File: config.mk
export PLATFORM = asap7
export DESIGN_NAME = nasti_request_queue
export DESIGN_NICKNAME = d
export VERILOG_FILES = /design/src/rtl/nasti_request_queue.sv
export SDC_FILE = /design/constraint.sdc
export NUM_CORES = 1
export LEC_CHECK = 0
export BUFFER_PORTS_ARGS = -buffer_cell BUFx3_ASAP7_75t_R
export CAP_MARGIN = 25
export CORE_ASPECT_RATIO = 0.8
export CORE_MARGIN = 1.5
export CORE_UTILIZATION = 30
export CORNER = BC
export DETAILED_ROUTE_END_ITERATION = 10
export MAX_ROUTING_LAYER = M5
export SLEW_MARGIN = 30
export SYNTH_ARGS = -nofsm -noshare
export SYNTH_HDL_FRONTEND = slang
export SYNTH_SLANG_ARGS = --single-unit
File: constraint.sdc
# times in ps, capacitances in fF
create_clock -name core_clk -period 270 [get_ports core_clk]
set_input_delay 81 -clock core_clk [delete_from_list [all_inputs] [get_ports core_clk]]
set_output_delay 81 -clock core_clk [all_outputs]
set_load 2 [all_outputs]
File: src/rtl/nasti_request_queue.sv
// NASTI read/write address request queue feeding the DDR3 command generator.
// Optional same-cycle bypass of an empty queue: define NASTI_REQUEST_QUEUE_BYPASS_EN.
module nasti_request_queue #(
  parameter int unsigned DEPTH = 8,
  parameter int unsigned ID_W  = 4
) (
  input  logic            core_clk,
  input  logic            core_rst,
  input  logic            ar_valid,
  output logic            ar_ready,
  input  logic [31:0]     ar_addr,
  input  logic [ID_W-1:0] ar_id,
  input  logic [7:0]      ar_len,
  input  logic            aw_valid,
  output logic            aw_ready,
  input  logic [31:0]     aw_addr,
  input  logic [ID_W-1:0] aw_id,
  input  logic [7:0]      aw_len,
  output logic            rq_valid,
  input  logic            rq_ready,
  output logic            rq_write,
  output logic [2:0]      rq_bank,
  output logic [13:0]     rq_row,
  output logic [9:0]      rq_col,
  output logic [ID_W-1:0] rq_id,
  output logic [7:0]      rq_len,
  output logic            r_empty
);

  localparam int unsigned PW = $clog2(DEPTH);
  localparam int unsigned CW = PW + 1;

  typedef enum logic {GRANT_READ, GRANT_WRITE} grant_t;

  typedef struct packed {
    logic            write;
    logic [2:0]      bank;
    logic [13:0]     row;
    logic [9:0]      col;
    logic [ID_W-1:0] id;
    logic [7:0]      len;
  } entry_t;

  entry_t          mem [DEPTH];
  logic [CW-1:0]   rd_ptr, wr_ptr, count;
  grant_t          last_grant;

  logic            full, empty, grant_r, grant_w, push, pop, store, consume;
  logic [31:0]     in_addr;
  entry_t          in_entry, head, out_entry;

  // Address bits outside the DDR3 map are deliberately ignored.
  logic unused_addr_bits;
  assign unused_addr_bits = ^{ar_addr[31:30], ar_addr[2:0], aw_addr[31:30], aw_addr[2:0]};

  function automatic logic [CW-1:0] next_ptr(input logic [CW-1:0] p);
    return (p == CW'(DEPTH - 1)) ? '0 : p + 1'b1;
  endfunction

  assign full  = (count == CW'(DEPTH));
  assign empty = (count == '0);

  // Ties go to whichever channel did not win the last accepted transfer.
  always_comb begin
    grant_r = 1'b0;
    grant_w = 1'b0;
    if (!core_rst && !full) begin
      grant_r = ar_valid && (!aw_valid || last_grant == GRANT_WRITE);
      grant_w = aw_valid && (!ar_valid || last_grant == GRANT_READ);
    end
  end

  assign ar_ready = grant_r;
  assign aw_ready = grant_w;
  assign push     = grant_r || grant_w;

  always_comb begin
    in_addr        = grant_w ? aw_addr : ar_addr;
    in_entry       = '0;
    in_entry.write = grant_w;
    in_entry.bank  = in_addr[15:13];
    in_entry.row   = in_addr[29:16];
    in_entry.col   = in_addr[12:3];
    in_entry.id    = grant_w ? aw_id : ar_id;
    in_entry.len   = grant_w ? aw_len : ar_len;
  end

  assign head = mem[rd_ptr[PW-1:0]];

`ifdef NASTI_REQUEST_QUEUE_BYPASS_EN
  // An entry accepted into an empty queue is presented immediately and only
  // stored if the command generator does not take it in the same cycle.
  assign out_entry = (empty && push) ? in_entry : head;
  assign rq_valid  = !empty || push;
  assign consume   = empty && push && rq_ready;
`else
  assign out_entry = head;
  assign rq_valid  = !empty;
  assign consume   = 1'b0;
`endif

  assign pop     = rq_ready && !empty;
  assign store   = push && !consume;
  assign r_empty = empty;

  assign rq_write = out_entry.write;
  assign rq_bank  = out_entry.bank;
  assign rq_row   = out_entry.row;
  assign rq_col   = out_entry.col;
  assign rq_id    = out_entry.id;
  assign rq_len   = out_entry.len;

  always_ff @(posedge core_clk) begin
    if (store) mem[wr_ptr[PW-1:0]] <= in_entry;
  end

  always_ff @(posedge core_clk) begin
    if (core_rst) begin
      rd_ptr     <= '0;
      wr_ptr     <= '0;
      count      <= '0;
      last_grant <= GRANT_WRITE;
    end else begin
      if (store) wr_ptr <= next_ptr(wr_ptr);
      if (pop)   rd_ptr <= next_ptr(rd_ptr);
      if (store && !pop)      count <= count + 1'b1;
      else if (pop && !store) count <= count - 1'b1;
      if (push) last_grant <= grant_w ? GRANT_WRITE : GRANT_READ;
    end
  end

endmodule

==> run_results.csv, run 1 <==
group,metric,value,unit
yosys,synth_area_leaders,"DFFHQNx1, NAND2x1, OA21x2",
layout,fin_nets,2026,
yosys,synth_top_area_share,0.4143,
worst_setup_path,cp_slowest_cell,"DFFHQNx3",
yosys,synth.distinct_cells,27,
yosys,synth_area_leader_cell,"DFFHQNx1",
outcome,status,"finished, violations left",
routing,vias,16130,
layout,post-route-util,0.3342,
sta,whs,35.78,ps
routing,dr.pass1.iters,4,
power_and_ir_drop,p_per_area,27380,nW/um^2
clock_tree,root_buffer,"BUFx8",
worst_setup_path,required,189,ps
sta,tns,-2623,ps
clock_tree,cts.sinks,334,
floorplanning,core-area,776.6,um^2
floorplanning,fp-row-count,92,
clock_tree,clockBufferDepth,3,
routing,antenna_left,0,
yosys,netlist_area,235.1,um^2
routing,routed.top_layer,"M5",
layout,final_area,259.6,um^2
global_route,track_usage,0.08268,
clock_tree,h-tree-depth,1,
routing,wirelength,5276,um
floorplanning,num_io_pins,137,
place,place_area,248.7,um^2
layout,fillers,3441,
sta,setup_slack,-68.54,ps
floorplanning,fp.dieArea,961.6,um^2
place,dp_slack,-2.394,ps
worst_setup_path,slowest_delay,59,ps
sta,slew_headroom,0.6782,
clock_tree,cts_tree,"done",
layout,diodes,0,
global_route,overflow,0,
place,portBuffers,126,
run,cap_violations,0,
clock_tree,clk_latency,69,ps
yosys,yosysWarnings,1,
global_route,grt_pass1_wl,7950,um
worst_setup_path,crit_fanout,23,
outcome,violations,"setup timing",
global_route,grt_pass1_vias,14260,
routing,drc,0,
sta,hold_violations,0,
layout,drive_gt1_frac,0.4177,
yosys,avgSynthCellArea,0.1282,um^2
routing,first_iter_violations,337,
floorplanning,chipHeight,28.04,um
sta,slew_viol_final,0,
routing,vias_per_cell,7.417,
clock_tree,cts_inserted_buffers,18,
worst_setup_path,crit_path_cell_trace,"INVx3 > BUFx6f > OA211x2 > OR3x1 > OA21x2 > BUFx3",
yosys,yosysSeqAreaShare,0.4143,
yosys,syn_nets,1928,
worst_setup_path,regToRegSetupSlack,15,ps
sta,period_needed,338.5,ps
worst_setup_path,arrival,258,ps
worst_setup_path,cp-start-kind,"flop",
sta,worst_pin_slew,103.0,ps
routing,dr_wl_m3,2312,um
sta,setup_viol,42,
min_path,hold_path_class,"in -> reg",
global_route,grt_max_degree,41,
place,place_congestion,0.5942,
sta,clock.fmax,2954,MHz
sta,fin_crit_sh,1.254,
place,dp_hpwl,3574,um
routing,wl_per_cell,2.426,um
yosys,syn_inst,1834,
worst_setup_path,cp-end-kind,"output port",
power_and_ir_drop,ir_drop,0.007836,V
floorplanning,start_util,0.3027,
routing,wl_m2,2432,um
sta,rsz0062_at_grt,"yes",
sta,skew,7.557,ps
power_and_ir_drop,p_leak,177.4,nW
clock_tree,ctsHoldBuffers,0,
floorplanning,dieWidth,34.30,um
layout,area_growth_syn_to_layout,10.42,%
clock_tree,clkTransAtPathRegs,15,ps
worst_setup_path,worstSetupPathType,"reg -> out",
routing,wl_m4,433,um
yosys,ys_ff_latch,334,
## through the flow
stage          std cells  power, mW
5_1_grt             2175      7.327
3_3_place_gp        2129      5.619
4_1_cts             2174      7.117
2_1_floorplan       1834      5.078
3_5_place_dp        2129      5.638
6_report            2175      7.107
## critical path: cells and delay by family (launching register included)
| kind | cells | cell delay (ps) |
|---|---|---|
| buffers and inverters | 3 | 48 |
| flip-flops | 1 | 59 |
| AND/OR/NAND/NOR | 1 | 20 |
| AO/OA/AOI/OAI | 2 | 50 |
## synth_stat cells
cell type and n:
AND3x2 1, AND4x1 1, AO21x1 83, AND2x2 4
BUFx3 28, BUFx6f 5, INVx1 136, OAI21x1 41
OA21x2 360, AO32x1 1, BUFx12f 16, AOI211x1 1
AO221x2 1, NAND2x1 444, FAx1 1, BUFx2 101
OA211x2 121, XNOR2x2 4, DFFHQNx1 334, INVx2 1
NOR2x1 6, AND3x1 45, XOR2x2 1, OR3x1 45
OR4x1 7, OR2x2 44, AOI21x1 2
## sequential cells by signal (all words and copies together) (netlist names), named ones only
register    count
last_grant      1
count           4
mem           320
rd_ptr          3
wr_ptr          3
## cell usage in the layout (no fill, tap or decap), types with 3 or more instances in the layout
cell type  count
BUFx12f        7
BUFx6f        46
AO21x1        83
BUFx16f       16
INVx3          5
INVx1        133
BUFx4f         6
AND3x1        45
OR4x2          6
OR2x2         44
NOR2x1         6
DFFHQNx1     332
INVx2          3
AND2x2         4
OR3x1         43
OA211x2      121
BUFx8          3
XNOR2x2        4
OA21x2       360
BUFx3        169
OAI21x1       41
NAND2x1      443
## what timing repair did
item | 4_1_cts | 5_1_grt
cloned | 1 | 0
gates resized for setup | 18 | 15
pin swaps | 2 | 2
hold endpoints to repair | 0 | 0
setup endpoints to repair | 42 | 43
setup buffers | 12 | 1
## cell families (layout without fill, tap and decap cells)
group | Yosys count | after routing | synth area share
flops | 334 | 334 | 0.4143
compound gates | 610 | 610 | 0.2705
xor+xnor | 5 | 5 | 0.003411
simple gates | 597 | 597 | 0.2227
buf+inv | 287 | 397 | 0.08825
fa+ha+maj | 1 | 1 | 0.0008683
## cell type report
type,instances,area [um^2],area share
multi-input cells,1213,117.2,0.4516
flip-flops and latches,334,97.45,0.3754
repair buffers,228,24.07,0.09273
clock buffers,24,6.998,0.02696
well taps,231,6.736,0.02595
inverters,137,6.065,0.02337
clock inverters,8,1.021,0.003932
## power by group
group | internal (mW) | leakage, nW | switching, mW
Combinational | 1.65 | 123 | 1.12
Clock | 0.756 | 7.61 | 0.699
Sequential | 2.55 | 47.2 | 0.329
## routing by layer
metal,up-vias,global-route usage
M1,6262,-
M2,9014,0.1700
M3,761,0.1171
M4,95,0.01542
M5,0,0.007817
M6,0,-
M7,-,-
## final timing paths
check                   from    endpoint  cells after the start
setup reg to reg    count[2]   mem[1][4]                      8
setup / recovery        flop   rq_len[6]                      6
hold reg to reg   mem[5][35]  mem[5][35]                      2
hold / removal      core_rst    count[3]                      3
No activity file was read; power rests on OpenSTA's default activity.
==> run 2: changes to the inputs <==
Settings changed: CORE_MARGIN 1.5 to 1.2.
Clock period 270 ps to 360 ps, I/O delays scaled along.
==> run 2 against run 1 <==
Core utilization is 0.10 points higher. First-iteration DRC count is 7.7% lower. The run still ends with setup timing unresolved. Clock skew is 0.73 ps higher. Worst setup slack better by 53 ps. Highest routed layer unchanged. Sequential share of layout area is 0.053 points lower. Register-to-register slack better by 75 ps. Sequential cell count stayed put. Routed wire length is 5.9% higher. Global-route usage is 0.79 points higher. Clock-buffer cell count is 2 higher.
==> run_results.csv, run 2 (synthesis results as in run 1) <==
group,metric,value,unit
clock_tree,h-tree-depth,1,
floorplanning,fp-row-count,92,
layout,drive_gt1_frac,0.4091,
worst_setup_path,reg2reg_from,"count[1]",
worst_setup_path,arrival,268,ps
power_and_ir_drop,internal-power,3.753,mW
sta,tns,-355.3,ps
sta,fin_crit_sh,1.043,
routing,wl_m2,2410,um
sta,setup_slack,-15.64,ps
power_and_ir_drop,ir_drop,0.006842,V
power_and_ir_drop,p_per_area,20740,nW/um^2
place,place_congestion,0.5786,
sta,rsz0062_at_grt,"yes",
layout,final_cells,2150,
place,dp_hpwl,3307,um
routing,first_iter_violations,311,
sta,whs,44.81,ps
power_and_ir_drop,pwr-share-comb,0.401,
layout,layout_common_cells,"NAND2x1, OA21x2, DFFHQNx1, BUFx3, INVx1",
sta,hold_violations,0,
routing,wirelength,5587,um
worst_setup_path,worstSetupPathType,"reg -> out",
clock_tree,clkTransAtPathRegs,15,ps
sta,worst_pin_slew,131.4,ps
routing,dr.pass1.iters,4,
worst_setup_path,regToRegSetupSlack,90,ps
global_route,overflow,0,
worst_setup_path,cp-end-kind,"output port",
layout,fin_nets,2002,
routing,drc,0,
global_route,grt_pass1_vias,14640,
layout,seq_area,97.45,um^2
worst_setup_path,ff2ff_path_depth,7,
floorplanning,chipHeight,27.44,um
routing,vias,16380,
min_path,min_path_cells,2,
worst_setup_path,setup.worst_path.end,"rq_len[3]",
routing,vias_per_cell,7.619,
floorplanning,core-area,775.3,um^2
worst_setup_path,required,252,ps
layout,final_area,259.9,um^2
min_path,hold_path_class,"reg -> reg",
layout,largest_reg_flops,320,
global_route,grt_pass1_wl,8273,um
worst_setup_path,r2r-end,"mem[2][10]",
run,cap_violations,0,
clock_tree,root_buffer,"BUFx8",
place,place_area,244.0,um^2
power_and_ir_drop,power,5.392,mW
layout,final_common_cell,"NAND2x1",
routing,antenna_left,0,
clock_tree,clockBufferDepth,3,
power_and_ir_drop,p_seq_frac,0.401,
routing,wl_per_cell,2.599,um
place,portBuffers,126,
layout,fillers,3408,
power_and_ir_drop,p_leak,179.9,nW
power_and_ir_drop,netSwitchingFraction,0.3039,
sta,slew_viol_final,0,
routing,wl_m4,526,um
sta,skew,8.291,ps
layout,post-route-util,0.3353,
worst_setup_path,crit_fanout,19,
clock_tree,cts_inserted_buffers,19,
clock_tree,clk_latency,71,ps
floorplanning,fp.dieArea,924.6,um^2
floorplanning,dieWidth,33.70,um
layout,diodes,0,
clock_tree,cts_tree,"done",
routing,dr_wl_m3,2525,um
sta,slew_headroom,0.5894,
clock_tree,cts.sinks,334,
place,dp.cells,2088,
outcome,violations,"setup timing",
global_route,grt_max_degree,55,
floorplanning,num_io_pins,137,
sta,period_needed,375.6,ps
layout,area_growth_syn_to_layout,10.57,%
power_and_ir_drop,p_clk_frac,0.198,
clock_tree,ctsHoldBuffers,0,
power_and_ir_drop,switchingPower,1.639,mW
sta,clock.fmax,2662,MHz
global_route,track_usage,0.09059,
floorplanning,start_util,0.3032,
outcome,status,"finished, violations left",
sta,setup_viol,40,
place,dp_slack,42.19,ps
layout,multi_input_area,117.1,um^2
worst_setup_path,cp-start-kind,"flop",
==> run 2: cell count changes in the layout (fill, tap and decap cells not counted), sizes merged <==
cell | previous run | this run
CKINVDC | 1 | 2
BUF | 252 | 229
INV | 144 | 141
==> run 2: worst min-delay path by stage <==
stage / slack (ps) / to / start
CTS: 45 / mem[5][35] / mem[5][35]
global placement: 44 / mem[5][19] / mem[5][19]
global route: 45 / count[3] / core_rst
finish: 45 / mem[5][24] / mem[5][24]
detailed placement: 44 / mem[5][35] / mem[5][35]
floorplan: 43 / mem[5][0] / mem[5][0]
==> run 2: area by class of cell <==
type	instances	share of cell area
sequential	334	0.3749
tap	231	0.02591
clock inverter	6	0.003982
timing repair buffer	203	0.09434
multi-input combinational	1213	0.4506
clock buffer	26	0.02670
inverter	137	0.02361
==> run 2: routing by layer <==
| metal | vias up | global-route usage | part of all wire |
|---|---|---|---|
| M6 | 0 | - | 0 |
| M7 | - | - | 0 |
| M2 | 9236 | 0.1764 | 0.43 |
| M3 | 819 | 0.1352 | 0.45 |
| M4 | 113 | 0.01717 | 0.094 |
| M1 | 6213 | - | - |
| M5 | 0 | 0.009873 | 0.022 |
==> run 2: power groups by stage <==
stage | Sequential, mW | Clock (mW) | Combinational, mW
detailed placement | 2.22 | 0 | 1.95
floorplan | 2.18 | 0 | 1.62
finish | 2.16 | 1.07 | 2.16
global placement | 2.21 | 0 | 1.94
CTS | 2.17 | 1.08 | 2.16
global route | 2.18 | 1.12 | 2.26
==> run 2: critical path, stage by stage, from the launching register on <==
cell and delay [ps]:
DFFHQNx3 57, BUFx12f 20, BUFx12f 17, NAND2x1 8
OA211x2 28, OR3x1 20, OA21x2 13, BUFx3 15
==> run 2: timing repair <==
action / CTS / global route
cloned: 19 / 2
gates resized for setup: 97 / 1
setup buffers: 9 / 0
endpoints found under the setup margin: 40 / 40
pin swaps: 16 / 7
==> run 3: changes to the inputs <==
Settings changed: ABC_AREA set to 1.
==> run 3 against run 2 <==
Die area down 6.5%. Via count down 6.5%. The run still ends with setup timing unresolved. Global-route usage down 0.11 points. Worst hold slack worse by 1.9 ps. Core utilization up 0.60 points. Sequential power up 9.3%. Critical endpoint is now rq_row[12]. Maximum frequency up 2.4%. Largest power group unchanged. Synthesized cell count down 6.3%. Combinational power about the same. Sequential cell count unchanged. Synthesized area down 7.0%.
==> run_results.csv, run 3 <==
group,metric,value,unit
outcome,violations,"setup timing",
yosys,syn_nets,1812,
power_and_ir_drop,p_seq_frac,0.416,
layout,largest_reg_flops,320,
sta,hold_violations,0,
floorplanning,fp-row-count,88,
sta,fin_crit_sh,1.019,
yosys,synth_top_area_share,0.4457,
layout,area_growth_syn_to_layout,11.82,%
worst_setup_path,cp-start-kind,"flop",
power_and_ir_drop,switchingPower,1.768,mW
clock_tree,cts.sinks,334,
layout,final_cells,2038,
routing,dr_wl_m3,2414,um
routing,vias,15320,
run,cap_violations,0,
routing,vias_per_cell,7.515,
yosys,synth-xor-area-share,0.0007339,
global_route,overflow,0,
worst_setup_path,regToRegSetupSlack,104,ps
floorplanning,dieWidth,32.57,um
yosys,synth-simple-area-share,0.1831,
sta,period_needed,367.0,ps
floorplanning,start_util,0.3052,
sta,clock.fmax,2725,MHz
routing,wl_m2,2341,um
global_route,track_usage,0.08950,
layout,drive_gt1_frac,0.1442,
power_and_ir_drop,p_leak,151.8,nW
place,portBuffers,126,
floorplanning,fp.dieArea,864.5,um^2
layout,seq_area,97.44,um^2
place,place_congestion,0.5889,
routing,wl_m4,453,um
clock_tree,clockBufferDepth,3,
sta,setup_viol,25,
sta,rsz0062_at_grt,"yes",
place,dp_slack,38.96,ps
worst_setup_path,reg2reg_from,"count[2]",
power_and_ir_drop,ir_drop,0.005785,V
sta,slew_viol_final,0,
power_and_ir_drop,p_per_area,23210,nW/um^2
yosys,synth_comb_area_leader,"compound AO/OA/AOI/OAI gates",
yosys,yosysWarnings,1,
power_and_ir_drop,p_clk_frac,0.199,
sta,tns,-42.68,ps
power_and_ir_drop,pwr-share-comb,0.385,
yosys,synthArstFlopShare,0,
yosys,avgSynthCellArea,0.1272,um^2
clock_tree,cts_inserted_buffers,19,
layout,fillers,3179,
sta,setup_slack,-6.996,ps
layout,post-route-util,0.3413,
min_path,min_from,"wr_ptr[2]",
worst_setup_path,cp-end-kind,"output port",
place,dp_hpwl,3198,um
worst_setup_path,worstSetupPathType,"reg -> out",
worst_setup_path,cp_slowest_cell,"DFFHQNx3",
yosys,synth_compound_area_frac,0.3133,
clock_tree,ctsHoldBuffers,0,
worst_setup_path,crit_fanout,41,
worst_setup_path,crit_path_cell_trace,"BUFx6f > BUFx16f > AO21x1 > AO21x1 > AO21x1 > NAND2x1 > BUFx3",
yosys,yosysSeqAreaShare,0.4457,
clock_tree,h-tree-depth,1,
layout,diodes,0,
routing,antenna_left,0,
routing,wirelength,5327,um
layout,final_common_cell,"AO21x1",
place,dp.cells,1980,
clock_tree,cts_tree,"done",
clock_tree,clkTransAtPathRegs,14,ps
worst_setup_path,required,252,ps
routing,wl_per_cell,2.614,um
floorplanning,chipHeight,26.54,um
yosys,syn_inst,1718,
global_route,grt_pass1_wl,7701,um
worst_setup_path,ff2ff_path_depth,8,
yosys,synth.distinct_cells,21,
floorplanning,core-area,715.9,um^2
clock_tree,root_buffer,"BUFx8",
routing,first_iter_violations,346,
floorplanning,num_io_pins,137,
yosys,ys_ff_latch,334,
yosys,netlist_area,218.5,um^2
min_path,hold_path_class,"reg -> reg",
sta,skew,7.170,ps
yosys,synth_top_flop_cell,"DFFHQNx1",
layout,fin_nets,1899,
min_path,min_path_cells,1,
yosys,synthTopCellsByCount,"AO21x1, DFFHQNx1, NOR2x1, BUFx2, NAND2x1",
worst_setup_path,slowest_delay,53,ps
power_and_ir_drop,internal-power,3.902,mW
routing,routed.top_layer,"M5",
outcome,status,"finished, violations left",
worst_setup_path,r2r-end,"count[0]",
global_route,grt_pass1_vias,13950,
routing,drc,0,
sta,worst_pin_slew,112.9,ps
yosys,yosysMostFrequentCell,"AO21x1",
worst_setup_path,arrival,259,ps
power_and_ir_drop,netSwitchingFraction,0.3118,
global_route,grt_max_degree,83,
layout,multi_input_area,108.8,um^2
yosys,synth_area_leaders,"DFFHQNx1, AO21x1, NOR2x1",
yosys,synth_adder_area_share,0.0009341,
yosys,synth_area_leader_cell,"DFFHQNx1",
min_path,holdPathEnd,"wr_ptr[2]",
worst_setup_path,cpMostUsedCell,"AO21x1",
routing,dr.pass1.iters,4,
sta,slew_headroom,0.6473,
layout,layout_common_cells,"AO21x1, DFFHQNx1, NOR2x1, BUFx3, NAND2x1",
clock_tree,clk_latency,70,ps
run 3: worst max-delay path by stage:
stage                        start  slack [ps]         end  cells after the start
after floorplan               flop          76  rq_bank[0]                      8
after global placement    ar_valid          40  mem[5][27]                     10
after detailed placement  ar_valid          39  mem[5][25]                     10
after CTS                     flop          -5  rq_row[12]                      6
after global routing          flop         -14    rq_id[1]                      8
final                         flop          -7  rq_row[12]                      7
run 3: final cells by class:
cell class | count | area share
timing repair inverter | 2 | 0.0007160
clock buffer | 27 | 0.03103
tap | 221 | 0.02637
multi-input combinational | 1227 | 0.4454
clock inverter | 6 | 0.003759
sequential | 334 | 0.3988
timing repair buffer | 201 | 0.08962
inverter | 20 | 0.004296
run 3: kinds of logic (layout without fill, tap and decap cells):
| family | Yosys count | in the layout |
|---|---|---|
| AO/OA/AOI/OAI | 777 | 777 |
| XOR/XNOR | 1 | 1 |
| adder cells (fa/ha/maj) | 1 | 1 |
| buffers and inverters | 157 | 256 |
| flip-flops | 334 | 334 |
| AND/OR/NAND/NOR | 448 | 448 |
run 3: through the flow:
stage / instance area (um^2) / hold WS (ps) / power (mW)
4_1_cts: 241.0 / 43.23 / 5.615
2_1_floorplan: 218.5 / 41.48 / 4.056
3_5_place_dp: 230.7 / 43.11 / 4.475
3_3_place_gp: 230.7 / 42.64 / 4.458
6_report: 244.3 / 42.91 / 5.670
5_1_grt: 244.3 / 44.80 / 5.843
run 3: per-layer routing:
layer	vias to the layer above	global-route usage
M7	-	-
M6	0	-
M5	0	0.009759
M4	119	0.01549
M3	780	0.1347
M2	8410	0.1739
M1	6007	-
run 3: power groups by stage:
| stage | logic [mW] | clock network, mW | registers [mW] |
|---|---|---|---|
| after global placement | 2.06 | 0 | 2.39 |
| final | 2.18 | 1.13 | 2.36 |
| after detailed placement | 2.08 | 0 | 2.40 |
| after global routing | 2.29 | 1.18 | 2.38 |
| after floorplan | 1.68 | 0 | 2.37 |
| after CTS | 2.11 | 1.14 | 2.36 |
run 3: what timing repair did:
action / CTS / global route
pin swaps: 2 / 27
gates resized for setup: 28 / 24
endpoints found under the setup margin: 40 / 40
gates cloned: 4 / 8
setup buffers: 3 / 10
run 3: worst max-delay path: cells and delay by family (launching register included):
family | cells | cell delay (ps)
simple gates | 1 | 14
flops | 1 | 53
compound gates | 3 | 55
buf+inv | 3 | 55
